--- src/rtl/pc_seq_ctrl.sv ---
// pc_seq_ctrl: multi-cycle fetch/decode/execute/memory/writeback sequencer for the stack CPU.
// Optional retired-instruction counter is built only when RETIRE_CNT_EN is defined.
module pc_seq_ctrl #(
  parameter int unsigned MEM_WAIT_MAX = 15,
  parameter int unsigned CNT_W        = 16
) (
  input  logic             clk,
  input  logic             reset,
  input  logic             start,
  input  logic [3:0]       opcode,
  input  logic             mem_ready,
  input  logic             zero,
  output logic             PCWrite,
  output logic             BEQCond,
  output logic             BNECond,
  output logic [1:0]       PCSource,
  output logic             IRWrite,
  output logic             mem_rd,
  output logic             mem_wr,
  output logic             reg_write,
  output logic             halted,
  output logic             fault,
  output logic [CNT_W-1:0] instr_count
);

  typedef enum logic [3:0] {
    ST_IDLE   = 4'd0,
    ST_FETCH  = 4'd1,
    ST_DECODE = 4'd2,
    ST_EXEC   = 4'd3,
    ST_MEM    = 4'd4,
    ST_WB     = 4'd5,
    ST_BRANCH = 4'd6,
    ST_HALT   = 4'd7,
    ST_FAULT  = 4'd8
  } state_t;

  localparam logic [3:0] OP_ALU   = 4'h0;
  localparam logic [3:0] OP_LOAD  = 4'h1;
  localparam logic [3:0] OP_STORE = 4'h2;
  localparam logic [3:0] OP_J     = 4'h3;
  localparam logic [3:0] OP_JR    = 4'h4;
  localparam logic [3:0] OP_BEQ   = 4'h5;
  localparam logic [3:0] OP_BNE   = 4'h6;
  localparam logic [3:0] OP_HALT  = 4'hF;

  localparam logic [7:0] WAIT_MAX_C = 8'(MEM_WAIT_MAX);

  state_t     state_r;
  state_t     state_nxt_s;
  logic [3:0] op_r;
  logic [7:0] wait_cnt_r;
  logic       waiting_s;
  logic       wait_hit_s;
  logic       zero_unused_s;

  // Branch qualification with zero is done in the PC subsystem.
  assign zero_unused_s = zero;

  assign waiting_s  = ((state_r == ST_FETCH) || (state_r == ST_MEM)) && !mem_ready;
  assign wait_hit_s = (wait_cnt_r == (WAIT_MAX_C - 8'd1));

  // State register, opcode latch and memory wait counter.
  always_ff @(posedge clk or posedge reset) begin
    if (reset) begin
      state_r    <= ST_IDLE;
      op_r       <= 4'h0;
      wait_cnt_r <= 8'd0;
    end else begin
      state_r <= state_nxt_s;
      if (state_r == ST_DECODE) begin
        op_r <= opcode;
      end
      if (state_nxt_s != state_r) begin
        wait_cnt_r <= 8'd0;
      end else if (waiting_s) begin
        wait_cnt_r <= wait_cnt_r + 8'd1;
      end
    end
  end

  // Next-state decode and Moore outputs (FETCH load strobes gated by mem_ready).
  always_comb begin
    state_nxt_s = state_r;
    PCWrite     = 1'b0;
    BEQCond     = 1'b0;
    BNECond     = 1'b0;
    PCSource    = 2'd0;
    IRWrite     = 1'b0;
    mem_rd      = 1'b0;
    mem_wr      = 1'b0;
    reg_write   = 1'b0;
    halted      = 1'b0;
    fault       = 1'b0;
    case (state_r)
      ST_IDLE: begin
        if (start) state_nxt_s = ST_FETCH;
        else       state_nxt_s = ST_IDLE;
      end
      ST_FETCH: begin
        mem_rd = 1'b1;
        if (mem_ready) begin
          IRWrite     = 1'b1;
          PCWrite     = 1'b1;
          state_nxt_s = ST_DECODE;
        end else if (wait_hit_s) begin
          state_nxt_s = ST_FAULT;
        end else begin
          state_nxt_s = ST_FETCH;
        end
      end
      ST_DECODE: begin
        case (opcode)
          OP_ALU:                        state_nxt_s = ST_EXEC;
          OP_LOAD, OP_STORE:             state_nxt_s = ST_MEM;
          OP_J, OP_JR, OP_BEQ, OP_BNE:   state_nxt_s = ST_BRANCH;
          OP_HALT:                       state_nxt_s = ST_HALT;
          default:                       state_nxt_s = ST_FAULT;
        endcase
      end
      ST_EXEC: state_nxt_s = ST_WB;
      ST_MEM: begin
        mem_rd = (op_r == OP_LOAD);
        mem_wr = (op_r == OP_STORE);
        if (mem_ready) begin
          if (op_r == OP_LOAD) state_nxt_s = ST_WB;
          else                 state_nxt_s = ST_FETCH;
        end else if (wait_hit_s) begin
          state_nxt_s = ST_FAULT;
        end else begin
          state_nxt_s = ST_MEM;
        end
      end
      ST_WB: begin
        reg_write   = 1'b1;
        state_nxt_s = ST_FETCH;
      end
      ST_BRANCH: begin
        case (op_r)
          OP_J:    begin PCWrite = 1'b1; PCSource = 2'd1; end
          OP_JR:   begin PCWrite = 1'b1; PCSource = 2'd2; end
          OP_BEQ:  begin BEQCond = 1'b1; PCSource = 2'd1; end
          OP_BNE:  begin BNECond = 1'b1; PCSource = 2'd1; end
          default: begin PCSource = 2'd0; end
        endcase
        state_nxt_s = ST_FETCH;
      end
      ST_HALT: begin
        halted = 1'b1;
        if (start) state_nxt_s = ST_FETCH;
        else       state_nxt_s = ST_HALT;
      end
      ST_FAULT: begin
        fault = 1'b1;
        if (start) state_nxt_s = ST_FETCH;
        else       state_nxt_s = ST_FAULT;
      end
      default: state_nxt_s = ST_IDLE;
    endcase
  end

`ifdef RETIRE_CNT_EN
  logic [CNT_W-1:0] instr_count_r;
  logic             retire_s;

  assign retire_s = (state_nxt_s == ST_FETCH) &&
                    ((state_r == ST_WB) || (state_r == ST_MEM) || (state_r == ST_BRANCH));

  // Retired-instruction counter; wraps naturally, cleared only by reset.
  always_ff @(posedge clk or posedge reset) begin
    if (reset) begin
      instr_count_r <= {CNT_W{1'b0}};
    end else if (retire_s) begin
      instr_count_r <= instr_count_r + {{(CNT_W-1){1'b0}}, 1'b1};
    end
  end

  assign instr_count = instr_count_r;
`else
  assign instr_count = {CNT_W{1'b0}};
`endif

endmodule
--- config.mk ---
export PLATFORM = ihp-sg13g2
export DESIGN_NAME = pc_seq_ctrl
export DESIGN_NICKNAME = d
export VERILOG_FILES = /design/src/rtl/pc_seq_ctrl.sv
export SDC_FILE = /design/constraint.sdc
export NUM_CORES = 1
export LEC_CHECK = 0
export BUFFER_PORTS_ARGS = -buffer_cell sg13g2_buf_4
export CAP_MARGIN = 10
export CORE_MARGIN = 17
export CORE_UTILIZATION = 49
export CTS_CLUSTER_DIAMETER = 40
export DETAILED_ROUTE_END_ITERATION = 12
export PLACE_DENSITY_LB_ADDON = 0.25
export SYNTH_ARGS = -nofsm -noshare
export SYNTH_HDL_FRONTEND = slang
export SYNTH_SLANG_ARGS = --single-unit
export TNS_END_PERCENT = 50
--- constraint.sdc ---
create_clock -name clk -period 1.3 [get_ports clk]
set_clock_uncertainty 0.1 [all_clocks]
set_input_delay 0.065 -clock clk [delete_from_list [all_inputs] [get_ports clk]]
set_output_delay 0.065 -clock clk [all_outputs]
set_load 0.01 [all_outputs]
Yosys cells after proc, flatten, opt, wreduce, memory -nomap -nowiden
Memories as Yosys holds them, arrays and structs flattened.
Cells that the tools add are included.
{ "totals": {"register_bits": 16, "mem_bits_ro": 64, "in_bits": 9, "output_inout_bits": 27, "elab_cells": 55, "memories": 1} }
{ "classes": {"n_addsub": 1, "n_eq_ne": 16, "mux": 26, "reduce_logical": 8} }
{ "mem_list": {"columns": ["name", "depth", "width", "read_ports", "rd_ports_with_merged_regs", "write_ports", "line", "source"], "rows": [
  ["(no name shown)", 16, 4, 1, 0, 0, "113", "case (opcode)"]
]} }
{ "op_table": {"columns": ["cell", "count"], "rows": [
  ["one-hot mux 4 bit (8 select lines)", 1],
  ["== test 4 x 3 -> 1 bit (second input constant)", 7],
  ["2-to-1 mux 4 bit", 5],
  ["== test 4 x 2 -> 1 bit (second input constant)", 4],
  ["2-to-1 mux 8 bit", 2],
  ["2-to-1 mux 1 bit", 12],
  ["adder 8 x 1 -> 8 bit (second input constant)", 1],
  ["== test 4 x 1 -> 1 bit (second input constant)", 2],
  ["== test 8 x 4 -> 1 bit (second input constant)", 1],
  ["2-to-1 mux 3 bit", 2],
  ["== test 4 bit (second input constant)", 1],
  ["zero test 4 bit", 1],
  ["!= test 4 bit", 1],
  ["one-hot mux 1 bit (2 select lines)", 2],
  ["one-hot mux 2 bit (2 select lines)", 1],
  ["OR reduction 2 bit", 2],
  ["OR reduction 3 bit", 1],
  ["2-to-1 mux 2 bit", 1],
  ["nonzero test 2 bit", 1],
  ["logical AND 1 bit", 1],
  ["zero test 1 bit", 1],
  ["logical OR 1 bit", 1]
]} }

Depth between registers and ports, before layout
Gate-level depths: netlist of run 1.
{ "depth": {"depth_word": 6, "depth_mapped": 7, "depth_no_buf": 5} }

Least setup slack after synthesis of run 1
OpenSTA, ideal clock, no wires.
{ "synth_path": {"path_kind": "flip-flop to flip-flop", "start": "reg state_r[0]", "end": "reg wait_cnt_r[0]", "arrival_time_ps": 1113, "t_required_ps": 1078, "slack_ps": -35, "stages_incl_launch_ff": 7, "path_cell_list": "dfrbpq_1 > buf_8 > or3_1 > nor4_2 > a22oi_1 > a221oi_1 > and4_1"} }
{ "synth_via": {"elab_chain_cells": 5, "elab_cells_between_ends": 16, "classes_between": "eq/ne (9); mux (2); reduce/logical (5)"} }
{ "synth_rtl": {"columns": ["element", "line", "source"], "rows": [
  ["start, declared", "49", "state_t state_r;"],
  ["start signal, assigned", "70", "state_r <= state_nxt_s;"],
  ["== test 4 x 3 -> 1 bit", "95", "case (state_r)"],
  ["OR reduction 2 bit (no line)", null, null],
  ["one-hot mux 4 bit (8 select lines)", "95", null],
  ["!= test 4 bit", "74", "if (state_nxt_s != state_r) begin"],
  ["2-to-1 mux 8 bit or nonzero test 2 bit (tied branches)", null, null],
  ["end signal, assigned", "77", "wait_cnt_r <= wait_cnt_r + 8'd1;"],
  ["end, declared", "52", "logic [7:0] wait_cnt_r;"]
]} }
Several ways; a longest one is shown, not always the timed one.
A chain may end at the register's enable or synchronous reset.

Final worst setup path of run 1
{ "layout_path": {"start": "reg state_r[1]", "end": "reg wait_cnt_r[2]"} }
Same word-level chain as after synthesis.

==> impl_results.rst, run 1 <==
.. list-table::
   :header-rows: 1

   * - Metric
     - Value
   * - Vertical die dimension
     - 101 microns
   * - Slew Viols, Final
     - 0
   * - Critical-path cell list
     - buf_1 -> nand2_1 -> nor2_2 -> a22oi_1 -> a221oi_1 -> buf_2 -> and4_1
   * - Synthesis-to-finish area growth
     - 26.4%
   * - Part of the Yosys area used for sequential elements
     - 35.7%
   * - Post-layout worst setup margin
     - -24.4 ps
   * - Number of global-route vias before repair
     - 1191
   * - Global Route Usage Sum
     - 6.43%
   * - Pins over their fanout limit
     - 0
   * - Post-detailed-routing wire length
     - 4550 microns
   * - Total of endpoints with negative setup slack in the final report
     - 8
   * - Top cell type by total area after synthesis
     - sg13g2_dfrbpq_1
   * - Synthesized instance count
     - 158
   * - Synthesized area divided by synthesized cell count
     - 13.9 sq um
   * - Max-slew headroom
     - 89.5%
   * - Site row count
     - 17
   * - Detail-routed net length per standard cell
     - 21.8 microns
   * - Filler cell count in the final layout
     - 221
   * - Max cap viols
     - 0
   * - Area of combinational cells with multiple inputs
     - 1180 sq um
   * - Initial antenna violation count
     - 0
   * - Period minus WS final
     - 1320 ps
   * - First-pass GRT wire length
     - 7360 microns
   * - Fmax
     - 755 MHz
   * - Setup crit start kind
     - flop
   * - Tap cells
     - 0
   * - Worst skew pair latency
     - 190 ps
   * - Data arrival time of the critical path
     - 1280 ps
   * - Largest net degree at the start of global routing
     - 9
   * - Ant diodes
     - 0
   * - Transition time at the pin with the least slew margin
     - 263 ps
   * - Number of nets with antenna violations after detailed routing
     - 0
   * - Buffer depth of the longest clock path
     - 2
   * - Result of the run
     - finished with violations
   * - Summed instance area of the synthesized netlist
     - 2190 sq um
   * - Die extent in x
     - 101 microns
   * - Area of the die
     - 10200 sq um
   * - Most used DFF post-synth
     - sg13g2_dfrbpq_1
   * - Post-detailed-route via-to-cell ratio
     - 5.68
   * - Violated checks
     - negative setup slack
   * - Port Buf Inserts
     - 18
   * - H-tree levels
     - 2
   * - Number of nets at the end of the flow
     - 220
   * - Count leader, synth
     - sg13g2_buf_1
   * - Biggest area contributors in the synthesized netlist
     - sg13g2_dfrbpq_1, sg13g2_xnor2_1, sg13g2_buf_1
   * - HPWL after DPL
     - 3520 microns
   * - Min-delay worst type
     - input port to flop
   * - Detailed Route Iter0 Violations
     - 108
   * - Number of sinks driven by the clock tree
     - 16
   * - Post-synthesis sequential element count
     - 16
   * - Period utilization
     - 102%
   * - TritonCTS Buffers
     - 5
   * - Hold WS
     - 32.6 ps
   * - Share of the core filled with cells in the final layout
     - 65.1%
   * - RSZ-0062 raised after global routing
     - yes
   * - Crit Path Max Fanout
     - 8
   * - Detailed-routing iteration count for the pre-antenna-repair pass
     - 4
   * - Worst Reg-to-Reg Cells
     - 7
   * - Top-level port count
     - 36
   * - Initial standard-cell utilization of the core
     - 51.5%
   * - TritonCTS clock tree
     - done
   * - Total number of yosys warnings
     - 1
   * - Gpl congestion
     - 0.583
   * - Cells on Worst Hold Path
     - 3
   * - Pleak
     - 0.109 uW
   * - Top cell type's share of synthesized area
     - 35.7%
   * - DR vias
     - 1187
   * - Register clock-pin slew on the reported worst setup and hold paths
     - 60 ps
   * - Fraction of final layout cells with drive strength greater than 1
     - 22.0%
   * - Peak supply drop
     - 9.52 mV
   * - GRT overflow
     - 0
   * - Clock Tree Root
     - sg13g2_buf_2
   * - Critical path required time
     - 1260 ps
   * - Count of final hold-check violations
     - 0
   * - Sequential standard cell area
     - 793 sq um
   * - Core region area
     - 4260 sq um
   * - Most common library cells after synthesis
     - sg13g2_buf_1, sg13g2_dfrbpq_1, sg13g2_nor2_1
   * - Worst Setup End Kind
     - flop
   * - Critical path class
     - flop to flop
   * - Slowest library cell on the worst path
     - sg13g2_dfrbpq_2
   * - Remaining DRCs
     - 0
   * - Longest individual stage delay on the worst path
     - 230 ps
   * - Post-synth cell types
     - 33
   * - Total power density per cell area
     - 748 nW/um^2
-- report_power, final --
group	total [uW]	internal, uW	switching, uW
logic	962	469	493
registers	926	849	76.8
clock network	187	76.2	111
-- worst max-delay path: cells and delay by family (launching register included) --
family | cells | cell delay [ps]
flops | 1 | 230
compound gates | 2 | 260
buf+inv | 2 | 250
simple gates | 3 | 360
-- placed cells by master (no fill, tap or decap), types with 2 or more instances in the layout --
| cell | count |
|---|---|
| sg13g2_and2_1 | 2 |
| sg13g2_buf_1 | 23 |
| sg13g2_buf_8 | 2 |
| sg13g2_or3_1 | 2 |
| sg13g2_nand2b_1 | 5 |
| sg13g2_mux2_1 | 2 |
| sg13g2_nor2_2 | 2 |
| sg13g2_nor3_1 | 4 |
| sg13g2_or2_1 | 3 |
| sg13g2_dfrbpq_1 | 11 |
| sg13g2_a221oi_1 | 3 |
| sg13g2_o21ai_1 | 11 |
| sg13g2_dlygate4sd3_1 | 3 |
| sg13g2_nor2b_1 | 2 |
| sg13g2_a22oi_1 | 4 |
| sg13g2_nor2_1 | 12 |
| sg13g2_tielo | 16 |
| sg13g2_buf_2 | 12 |
| sg13g2_inv_1 | 11 |
| sg13g2_nand3_1 | 5 |
| sg13g2_and3_1 | 2 |
| sg13g2_nand2_1 | 11 |
| sg13g2_xnor2_1 | 9 |
| sg13g2_and4_1 | 8 |
| sg13g2_a21oi_1 | 6 |
| sg13g2_dfrbpq_2 | 5 |
| sg13g2_nand4_1 | 3 |
| sg13g2_nor4_2 | 2 |
| sg13g2_buf_4 | 17 |
-- sequential cells by signal (all words and copies together) (netlist names) --
name,cells
wait_cnt_r,8
state_r,4
op_r,4
-- metrics by stage --
step	TNS (ps)	setup slack [ps]	total power, uW	cell area, sq um	std cells
CTS	0	6.65	2000	2690	203
floorplan	-284	-35.5	1500	2300	173
global route	-1090	-120	2200	2770	209
global placement	0	0.0934	1740	2560	193
detailed placement	-94.9	-15.1	1770	2560	193
finish	-176	-24.4	2070	2770	209
-- final cells by class --
| class | count | area share [%] |
|---|---|---|
| multi-input combinational | 109 | 42.7 |
| tie | 16 | 4.19 |
| timing repair buffer | 52 | 20.7 |
| sequential | 16 | 28.6 |
| inverter | 11 | 2.16 |
| clock buffer | 5 | 1.64 |
-- logic make-up after synthesis --
group                     count (synthesis)  share of synthesized area, %
xor gates and xnor gates                 10                          6.62
other                                     1                         0.331
DFF                                      16                          35.7
and+or+nand+nor                          70                          31.0
buffers and inverters                    32                          11.6
AOI/OAI and AO/OA                        26                          12.2
muxes                                     3                          2.56
-- routing by layer --
metal	vias to the layer above	global-route usage (%)	wire length, microns
Metal1	631	-	-
Metal2	535	16.4	2390
Metal3	21	10.2	2020
Metal4	0	0	136
Metal5	-	0	0
-- timing repair --
item,in CTS,in global routing
pin swaps,1,3
gates resized for setup,8,10
hold buffers,3,0
endpoints found under the hold margin,3,0
setup buffers,2,6
endpoints found under the setup margin,12,14
-- path summary, 6_finish.rpt --
kind	startpoint	end	slack, ps
max	state_r[1]$_DFF_PP0_	wait_cnt_r[2]$_DFFE_PP0P_	-20
min	start	state_r[3]$_DFF_PP0_	30
max reg2reg	state_r[1]$_DFF_PP0_	wait_cnt_r[2]$_DFFE_PP0P_	-20
min reg2reg	wait_cnt_r[7]$_DFFE_PP0P_	wait_cnt_r[7]$_DFFE_PP0P_	270
max in group asynchronous	reset	state_r[0]$_DFF_PP0_	800
min in group asynchronous	reset	wait_cnt_r[7]$_DFFE_PP0P_	230
Note: power is estimated with default switching activity, not from simulation.
==> run 2: changes to the inputs <==
==> constraint.sdc (replaced) <==
create_clock -name clk -period 1.3 [get_ports clk]
set_clock_uncertainty 0.1 [all_clocks]
set_input_delay 0.13 -clock clk [delete_from_list [all_inputs] [get_ports clk]]
set_output_delay 0.13 -clock clk [all_outputs]
set_load 0.01 [all_outputs]
==> run 2 against run 1 <==
  * The run still ends with negative setup slack unresolved
  * Sequential power decreased by 0.5%
  * Hold slack got worse by 12 ps
  * Sequential share of layout area increased by 0.30 points
  * Critical path type unchanged
==> impl_results.rst, run 2 (synthesis gave the netlist of run 1 again) <==
.. list-table::
   :header-rows: 1

   * - Metric
     - Value
   * - Result of the run
     - finished with violations (unchanged)
   * - Violated checks
     - negative setup slack (unchanged)
   * - Share of the core filled with cells in the final layout
     - 64.2% (was 65.1%)
   * - Fraction of final layout cells with drive strength greater than 1
     - 20.3% (was 22.0%)
   * - Pleak
     - 0.108 uW (was 0.109 uW)
   * - Port Buf Inserts
     - 18 (unchanged)
   * - Area of the die
     - 10200 sq um (unchanged)
   * - Most frequent cells in the layout
     - sg13g2_buf_1, sg13g2_buf_4, sg13g2_tielo (unchanged)
   * - Post-detailed-routing wire length
     - 4490 microns (was 4550 microns)
   * - Detail-routed net length per standard cell
     - 21.7 microns (was 21.8 microns)
   * - Total power density per cell area
     - 766 nW/um^2 (was 748 nW/um^2)
   * - Top-level port count
     - 36 (unchanged)
   * - Fmax
     - 747 MHz (was 755 MHz)
   * - TritonCTS Buffers
     - 5 (unchanged)
   * - First-pass GRT wire length
     - 7330 microns (was 7360 microns)
   * - Critical R2R Capture
     - wait_cnt_r[2]$_DFFE_PP0P_ (unchanged)
   * - Period utilization
     - 103% (was 102%)
   * - Max cap viols
     - 0 (unchanged)
   * - Critical path class
     - flop to flop (unchanged)
   * - Vertical die dimension
     - 101 microns (unchanged)
   * - Period minus WS final
     - 1340 ps (was 1320 ps)
   * - Cells on Worst Hold Path
     - 3 (unchanged)
   * - Peak supply drop
     - 6.08 mV (was 9.52 mV)
   * - Register-to-register path setup slack
     - -40 ps (was -20 ps)
   * - Crit Path Max Fanout
     - 8 (unchanged)
   * - HPWL after DPL
     - 3470 microns (was 3520 microns)
   * - Number of global-route vias before repair
     - 1239 (was 1191)
   * - Largest net degree at the start of global routing
     - 9 (unchanged)
   * - Synthesis-to-finish area growth
     - 24.5% (was 26.4%)
   * - Post-detailed-route via-to-cell ratio
     - 5.72 (was 5.68)
   * - H-tree levels
     - 2 (unchanged)
   * - Detailed Route Iter0 Violations
     - 111 (was 108)
   * - Largest registers
     - wait_cnt_r x8, op_r x4, state_r x4 (unchanged)
   * - Startpoint of the worst register-to-register path
     - state_r[3]$_DFF_PP0_ (was state_r[1]$_DFF_PP0_)
   * - Global Route Usage Sum
     - 6.43% (unchanged)
   * - Worst path top cell family by delay
     - simple AND/OR/NAND/NOR gates (unchanged)
   * - RSZ-0062 raised after global routing
     - yes (unchanged)
   * - Gpl congestion
     - 0.583 (unchanged)
   * - Pins over their fanout limit
     - 0 (unchanged)
   * - Tap cells
     - 0 (unchanged)
   * - Core region area
     - 4260 sq um (unchanged)
   * - Site row count
     - 17 (unchanged)
   * - Startpoint of the tightest hold check path
     - opcode[2] (was start)
   * - Worst Reg-to-Reg Cells
     - 7 (unchanged)
   * - GRT overflow
     - 0 (unchanged)
   * - Number of nets at the end of the flow
     - 218 (was 220)
   * - Number of nets with antenna violations after detailed routing
     - 0 (unchanged)
   * - Remaining DRCs
     - 0 (unchanged)
   * - Count of final hold-check violations
     - 0 (unchanged)
   * - Transition time at the pin with the least slew margin
     - 259 ps (was 263 ps)
   * - Post-layout worst setup margin
     - -39.2 ps (was -24.4 ps)
   * - Detailed-routing iteration count for the pre-antenna-repair pass
     - 4 (unchanged)
   * - Die extent in x
     - 101 microns (unchanged)
   * - Longest individual stage delay on the worst path
     - 200 ps (was 230 ps)
   * - Number of sinks driven by the clock tree
     - 16 (unchanged)
   * - TritonCTS clock tree
     - done (unchanged)
   * - Clock Tree Root
     - sg13g2_buf_2 (unchanged)
   * - Critical path required time
     - 1260 ps (about the same)
   * - Initial antenna violation count
     - 0 (unchanged)
   * - Endpoint of the worst hold path
     - op_r[2]$_DFFE_PP0P_ (was state_r[3]$_DFF_PP0_)
   * - DR vias
     - 1184 (was 1187)
   * - Top reg by flops
     - wait_cnt_r (unchanged)
   * - Flip-flop count of the largest register, all copies and words added
     - 8 (unchanged)
   * - Number of hold buffers added after CTS
     - 0 (was 3)
   * - Register clock-pin slew on the reported worst setup and hold paths
     - 60 ps (about the same)
   * - Most common cell after layout, fill and taps aside
     - sg13g2_buf_1 (unchanged)
   * - Data arrival time of the critical path
     - 1300 ps (was 1280 ps)
   * - Final non-filler cell total
     - 207 (was 209)
   * - Initial standard-cell utilization of the core
     - 51.5% (unchanged)
   * - Buffer depth of the longest clock path
     - 2 (unchanged)
   * - Worst skew pair latency
     - 180 ps (was 190 ps)
   * - Critical-path cell list
     - or3_1 -> buf_1 -> nor4_2 -> a22oi_1 -> a221oi_1 -> buf_2 -> and4_1 (was buf_1 -> nand2_1 -> nor2_2 -> a22oi_1 -> a221oi_1 -> buf_2 -> and4_1)
   * - Number of buffer and inverter stages on the critical path
     - 2 (unchanged)
   * - Slew Viols, Final
     - 0 (unchanged)
   * - Setup crit start kind
     - flop (unchanged)
   * - Placed cell count
     - 192 (was 193)
   * - Ant diodes
     - 0 (unchanged)
   * - Max-slew headroom
     - 89.7% (was 89.5%)
   * - Total of endpoints with negative setup slack in the final report
     - 11 (was 8)
   * - Slowest library cell on the worst path
     - sg13g2_dfrbpq_2 (unchanged)
   * - Worst Setup End Kind
     - flop (unchanged)
   * - Min-delay worst type
     - input port to flop (unchanged)
==> run 2: changes by cell type in the layout (fill, tap and decap cells not counted), sizes merged <==
cell	change
dlygate4sd3	-3
buf	+1
==> run 2: layer usage <==
metal,wire length [microns],GRT usage [%],up-vias
Metal1,-,-,625
Metal2,2310,16.1,529
Metal3,2000,10.3,30
Metal4,174,0.142,0
Metal5,0,0,-
==> run 2: timing repair <==
action	4_1_cts	5_1_grt
pin swaps	4	2
gates cloned	0	0
setup endpoints to repair	13	17
resized for setup	6	8
setup buffers	8	2
==> run 2: worst max-delay path by stage <==
stage                    startpoint                         to  slack [ps]  cells past startpoint
3_3_place_gp   state_r[1]$_DFF_PP0_  wait_cnt_r[5]$_DFFE_PP0P_           3                      6
5_1_grt        state_r[3]$_DFF_PP0_  wait_cnt_r[6]$_DFFE_PP0P_        -120                      7
3_5_place_dp   state_r[2]$_DFF_PP0_  wait_cnt_r[4]$_DFFE_PP0P_         -20                      7
6_report       state_r[3]$_DFF_PP0_  wait_cnt_r[2]$_DFFE_PP0P_         -40                      7
4_1_cts        state_r[3]$_DFF_PP0_  wait_cnt_r[5]$_DFFE_PP0P_         -20                      7
2_1_floorplan  state_r[0]$_DFF_PP0_  wait_cnt_r[0]$_DFFE_PP0P_         -40                      6
==> run 2: final cells by class <==
cell class / count / area (sq um)
repair buffers: 50 / 544
tie cells: 16 / 116
flip-flops and latches: 16 / 789
multi-input cells: 109 / 1180
clock buffers: 5 / 45.4
fillers: 240 / 1530
inverters: 11 / 59.9
==> run 2: power breakdown <==
group / total (uW) / switching (uW) / internal [uW]
Sequential: 921 / 75.9 / 845
Clock: 184 / 108 / 76.1
Combinational: 985 / 498 / 487
Total: 2090 / 682 / 1410
==> run 2: worst register-to-register path: stages (launching register included) <==
cell and delay (ps):
sg13g2_dfrbpq_2 200, sg13g2_or3_1 170, sg13g2_buf_1 80, sg13g2_nor4_2 110, sg13g2_a22oi_1 130, sg13g2_a221oi_1 150, sg13g2_buf_2 150, sg13g2_and4_1 140
==> run 2: metrics by stage <==
stage | area [sq um] | setup slack, ps | total power (uW) | TNS, ps | hold WS [ps]
CTS | 2680 | -16.6 | 2020 | -110 | 10.3
finish | 2730 | -39.2 | 2090 | -303 | 20.3
detailed placement | 2550 | -16.6 | 1770 | -104 | 216
global placement | 2550 | 3.40 | 1740 | 0 | 206
global route | 2730 | -121 | 2230 | -1410 | 11.9
floorplan | 2300 | -35.5 | 1500 | -284 | 126
==> run 3: changes to the inputs <==
Settings changed: ABC_AREA set to 1, CORE_UTILIZATION 49 to 54.
Clock period 1.3 ns to 1.4 ns, I/O delays scaled along.
==> run 3 against run 2 <==
  * The run still ends with negative setup slack unresolved
  * Utilization up 8.8 points
  * Worst setup slack better by 0.51 ps
  * Power down 7.4%
  * Die area down 6.7%
  * Combinational power down 7.9%
  * Area after synthesis down 0.83%
  * Non-clock buffer count down 5
  * Critical path type unchanged
  * Largest power group unchanged
==> impl_results.rst, run 3 <==
.. list-table::
   :header-rows: 1

   * - Metric
     - Value
   * - Result of the run
     - finished with violations (unchanged)
   * - Violated checks
     - negative setup slack (unchanged)
   * - Critical R2R Capture
     - wait_cnt_r[7]$_DFFE_PP0P_ (was wait_cnt_r[2]$_DFFE_PP0P_)
   * - Vertical die dimension
     - 97.5 microns (was 101 microns)
   * - Cell count along the critical path
     - 10 (was 7)
   * - Initial antenna violation count
     - 0 (unchanged)
   * - Number of nets with antenna violations after detailed routing
     - 0 (unchanged)
   * - Site row count
     - 16 (was 17)
   * - Filler cell count in the final layout
     - 182 (was 240)
   * - Post-detailed-route via-to-cell ratio
     - 5.57 (was 5.72)
   * - Top reg by flops
     - wait_cnt_r (unchanged)
   * - Critical path required time
     - 1370 ps (was 1260 ps)
   * - Post-synthesis share of cell area spent on and, or, nand and nor gates
     - 46.2% (was 31.0%)
   * - Sequential standard cell area
     - 791 sq um (was 789 sq um)
   * - Top cell type by total area after synthesis
     - sg13g2_dfrbpq_1 (unchanged)
   * - Register-to-register path setup slack
     - -40 ps (about the same)
   * - Slowest library cell on the worst path
     - sg13g2_dfrbpq_2 (unchanged)
   * - Synthesized area divided by synthesized cell count
     - 12.2 sq um (was 13.9 sq um)
   * - CP startpoint
     - state_r[0]$_DFF_PP0_ (was state_r[3]$_DFF_PP0_)
   * - Count of final hold-check violations
     - 0 (unchanged)
   * - Period minus WS final
     - 1440 ps (was 1340 ps)
   * - Area of combinational cells with multiple inputs
     - 1200 sq um (was 1180 sq um)
   * - Gpl congestion
     - 0.566 (was 0.583)
   * - Pleak
     - 0.0813 uW (was 0.108 uW)
   * - Detailed Route Iter0 Violations
     - 75 (was 111)
   * - Startpoint of the tightest hold check path
     - opcode[0] (was opcode[2])
   * - Top-level port count
     - 36 (unchanged)
   * - Slew Viols, Final
     - 0 (unchanged)
   * - Post-synthesis share of cell area spent on xor and xnor gates
     - 2.67% (was 6.62%)
   * - Flip-flop count of the largest register, all copies and words added
     - 8 (unchanged)
   * - Max-slew headroom
     - 91.3% (was 89.7%)
   * - Register clock-pin slew on the reported worst setup and hold paths
     - 60 ps (about the same)
   * - Most common library cells after synthesis
     - sg13g2_nand2_1, sg13g2_nor2_1, sg13g2_inv_1 (was sg13g2_buf_1, sg13g2_dfrbpq_1, sg13g2_nor2_1)
   * - Post-synthesis sequential element count
     - 16 (unchanged)
   * - Worst path top cell family by delay
     - simple AND/OR/NAND/NOR gates (unchanged)
   * - Synthesized instance count
     - 179 (was 158)
   * - Buffer depth of the longest clock path
     - 2 (unchanged)
   * - Die extent in x
     - 97.5 microns (was 101 microns)
   * - Worst skew pair latency
     - 200 ps (was 180 ps)
   * - DR vias
     - 1269 (was 1184)
   * - Total of endpoints with negative setup slack in the final report
     - 4 (was 11)
   * - Startpoint of the worst register-to-register path
     - state_r[0]$_DFF_PP0_ (was state_r[3]$_DFF_PP0_)
   * - Peak supply drop
     - 8.27 mV (was 6.08 mV)
   * - End point of the critical path
     - wait_cnt_r[7]$_DFFE_PP0P_ (was wait_cnt_r[2]$_DFFE_PP0P_)
   * - Initial standard-cell utilization of the core
     - 57.2% (was 51.5%)
   * - Clock Tree Root
     - sg13g2_buf_2 (unchanged)
   * - Post-synth cell types
     - 25 (was 33)
   * - Number of hold buffers added after CTS
     - 0 (unchanged)
   * - Ant diodes
     - 0 (unchanged)
   * - First-pass GRT wire length
     - 6960 microns (was 7330 microns)
   * - Max cap viols
     - 0 (unchanged)
   * - Total power density per cell area
     - 697 nW/um^2 (was 766 nW/um^2)
   * - Hold WS
     - 31.0 ps (was 20.3 ps)
   * - Fraction of final layout cells with drive strength greater than 1
     - 30.7% (was 20.3%)
   * - Dominant combinational cell family by area after synthesis
     - simple AND/OR/NAND/NOR gates (unchanged)
   * - Crit Path Max Fanout
     - 8 (unchanged)
   * - Global Route Usage Sum
     - 6.88% (was 6.43%)
   * - Synthesis-to-finish area growth
     - 27.6% (was 24.5%)
   * - Remaining DRCs
     - 0 (unchanged)
   * - Worst Setup End Kind
     - flop (unchanged)
   * - Number of global-route vias before repair
     - 1175 (was 1239)
   * - Transition time at the pin with the least slew margin
     - 217 ps (was 259 ps)
   * - Setup crit start kind
     - flop (unchanged)
   * - Port Buf Inserts
     - 18 (unchanged)
   * - Part of the Yosys area used for sequential elements
     - 36.0% (was 35.7%)
   * - Top cell type's share of synthesized area
     - 36.0% (was 35.7%)
   * - H-tree levels
     - 2 (unchanged)
   * - Summed instance area of the synthesized netlist
     - 2180 sq um (was 2190 sq um)
   * - Number of buffer and inverter stages on the critical path
     - 2 (unchanged)
   * - Post-layout worst setup margin
     - -38.7 ps (was -39.2 ps)
   * - Most common cell after layout, fill and taps aside
     - sg13g2_nand2_1 (was sg13g2_buf_1)
   * - Period utilization
     - 103% (about the same)
   * - TritonCTS Buffers
     - 5 (unchanged)
   * - TritonCTS clock tree
     - done (unchanged)
   * - HPWL after DPL
     - 3500 microns (was 3470 microns)
   * - Count leader, synth
     - sg13g2_nand2_1 (was sg13g2_buf_1)
   * - RSZ-0062 raised after global routing
     - yes (unchanged)
   * - Largest registers
     - wait_cnt_r x8, op_r x4, state_r x4 (unchanged)
   * - GRT overflow
     - 0 (unchanged)
   * - Critical-path cell list
     - nor2_2 -> buf_1 -> nand2_2 -> a21oi_2 -> nand2_2 -> nand3_1 -> nor2b_2 -> nand2_2 -> buf_1 -> nor3_2 (was or3_1 -> buf_1 -> nor4_2 -> a22oi_1 -> a221oi_1 -> buf_2 -> and4_1)
   * - Number of sinks driven by the clock tree
     - 16 (unchanged)
   * - Fmax
     - 695 MHz (was 747 MHz)
   * - Final non-filler cell total
     - 228 (was 207)
   * - Pins over their fanout limit
     - 0 (unchanged)
   * - Cell type with the highest occurrence count on the critical path
     - sg13g2_nand2_2
   * - Critical path class
     - flop to flop (unchanged)
   * - Mux share of post-synthesis cell area
     - 0% (was 2.56%)
   * - Most used DFF post-synth
     - sg13g2_dfrbpq_1 (unchanged)
   * - Min-delay worst type
     - input port to flop (unchanged)
   * - Number of nets at the end of the flow
     - 239 (was 218)
   * - Core region area
     - 3800 sq um (was 4260 sq um)
   * - Placed cell count
     - 201 (was 192)
   * - Detailed-routing iteration count for the pre-antenna-repair pass
     - 4 (unchanged)
   * - Biggest area contributors in the synthesized netlist
     - sg13g2_dfrbpq_1, sg13g2_nand2_1, sg13g2_nor2_1 (was sg13g2_dfrbpq_1, sg13g2_xnor2_1, sg13g2_buf_1)
   * - Longest individual stage delay on the worst path
     - 220 ps (was 200 ps)
   * - Most frequent cells in the layout
     - sg13g2_nand2_1, sg13g2_buf_1, sg13g2_buf_4 (was sg13g2_buf_1, sg13g2_buf_4, sg13g2_tielo)
   * - Worst Setup Slack post-DPL
     - 51.6 ps (was -16.6 ps)
   * - Area of the die
     - 9500 sq um (was 10200 sq um)
   * - Tap cells
     - 0 (unchanged)
   * - Total Negative Setup Slacks
     - -47.6 ps (was -303 ps)
   * - Data arrival time of the critical path
     - 1410 ps (was 1300 ps)
   * - Fraction of the mapped netlist area in compound gates
     - 3.59% (was 12.2%)
   * - Largest net degree at the start of global routing
     - 9 (unchanged)
   * - Worst Reg-to-Reg Cells
     - 10 (was 7)
   * - Post-detailed-routing wire length
     - 4820 microns (was 4490 microns)
   * - Detail-routed net length per standard cell
     - 21.1 microns (was 21.7 microns)
   * - Total number of yosys warnings
     - 1 (unchanged)
[run 3: cell types whose count changed after synthesis, sizes merged, moves of 4 or more]
| cell | before | now |
|---|---|---|
| o21ai | 11 | 5 |
| or2 | 4 | 0 |
| nor3 | 5 | 12 |
| nand3 | 5 | 15 |
| a22oi | 4 | 0 |
| nand2 | 11 | 41 |
| nor2 | 14 | 28 |
| xnor2 | 9 | 4 |
| and4 | 8 | 0 |
| buf | 21 | 16 |
| inv | 11 | 21 |
[run 3: worst min-delay path by stage]
stage                                to  slack, ps  depth (start not counted)
floorplan           op_r[0]$_DFFE_PP0P_        140                          2
global placement    op_r[3]$_DFFE_PP0P_        190                          2
detailed placement  op_r[3]$_DFFE_PP0P_        200                          2
CTS                 op_r[0]$_DFFE_PP0P_         30                          3
global route        op_r[0]$_DFFE_PP0P_         20                          3
finish              op_r[0]$_DFFE_PP0P_         30                          3
[run 3: what timing repair did]
item | CTS | global route
resized for setup | 5 | 13
setup endpoints to repair | 4 | 12
pin swaps | 0 | 13
hold endpoints to repair | 0 | 0
setup buffers | 0 | 22
[run 3: routing by layer]
layer | GRT usage, % | vias up | wire (microns)
Metal1 | - | 649 | -
Metal2 | 17.1 | 553 | 2450
Metal3 | 10.7 | 67 | 2040
Metal4 | 0.527 | 0 | 322
Metal5 | 0 | - | 0
[run 3: cell families (layout without fill, tap and decap cells)]
kind of cell / count (synthesis) / after routing
XOR/XNOR: 4 / 4
buffers and inverters: 37 / 71
other: 1 / 16
AND/OR/NAND/NOR: 113 / 113
AO/OA/AOI/OAI: 8 / 8
flip-flops: 16 / 16
[run 3: layout make-up]
| cell class | count | area share, % |
|---|---|---|
| clock buffer | 5 | 1.63 |
| inverter | 21 | 4.58 |
| multi-input combinational | 125 | 43.1 |
| sequential | 16 | 28.5 |
| tie | 16 | 4.18 |
| timing repair buffer | 45 | 18.0 |
[run 3: tightest hold or removal path, cell delays in order]
cell and delay, ps:
sg13g2_buf_4 60, sg13g2_nand2_1 40, sg13g2_o21ai_1 50
[run 3: where the power goes]
part	internal, uW	switching [uW]
clock	70.8	111
sequential	779	68.5
combinational	357	549
[run 3: stage by stage]
step / power [uW] / cell area (sq um) / util (%)
2_1_floorplan: 1350 / 2280 / -
3_3_place_gp: 1550 / 2470 / 64.8
3_5_place_dp: 1570 / 2470 / 64.8
4_1_cts: 1760 / 2520 / 66.3
5_1_grt: 2060 / 2780 / 73.0
6_report: 1940 / 2780 / 73.0
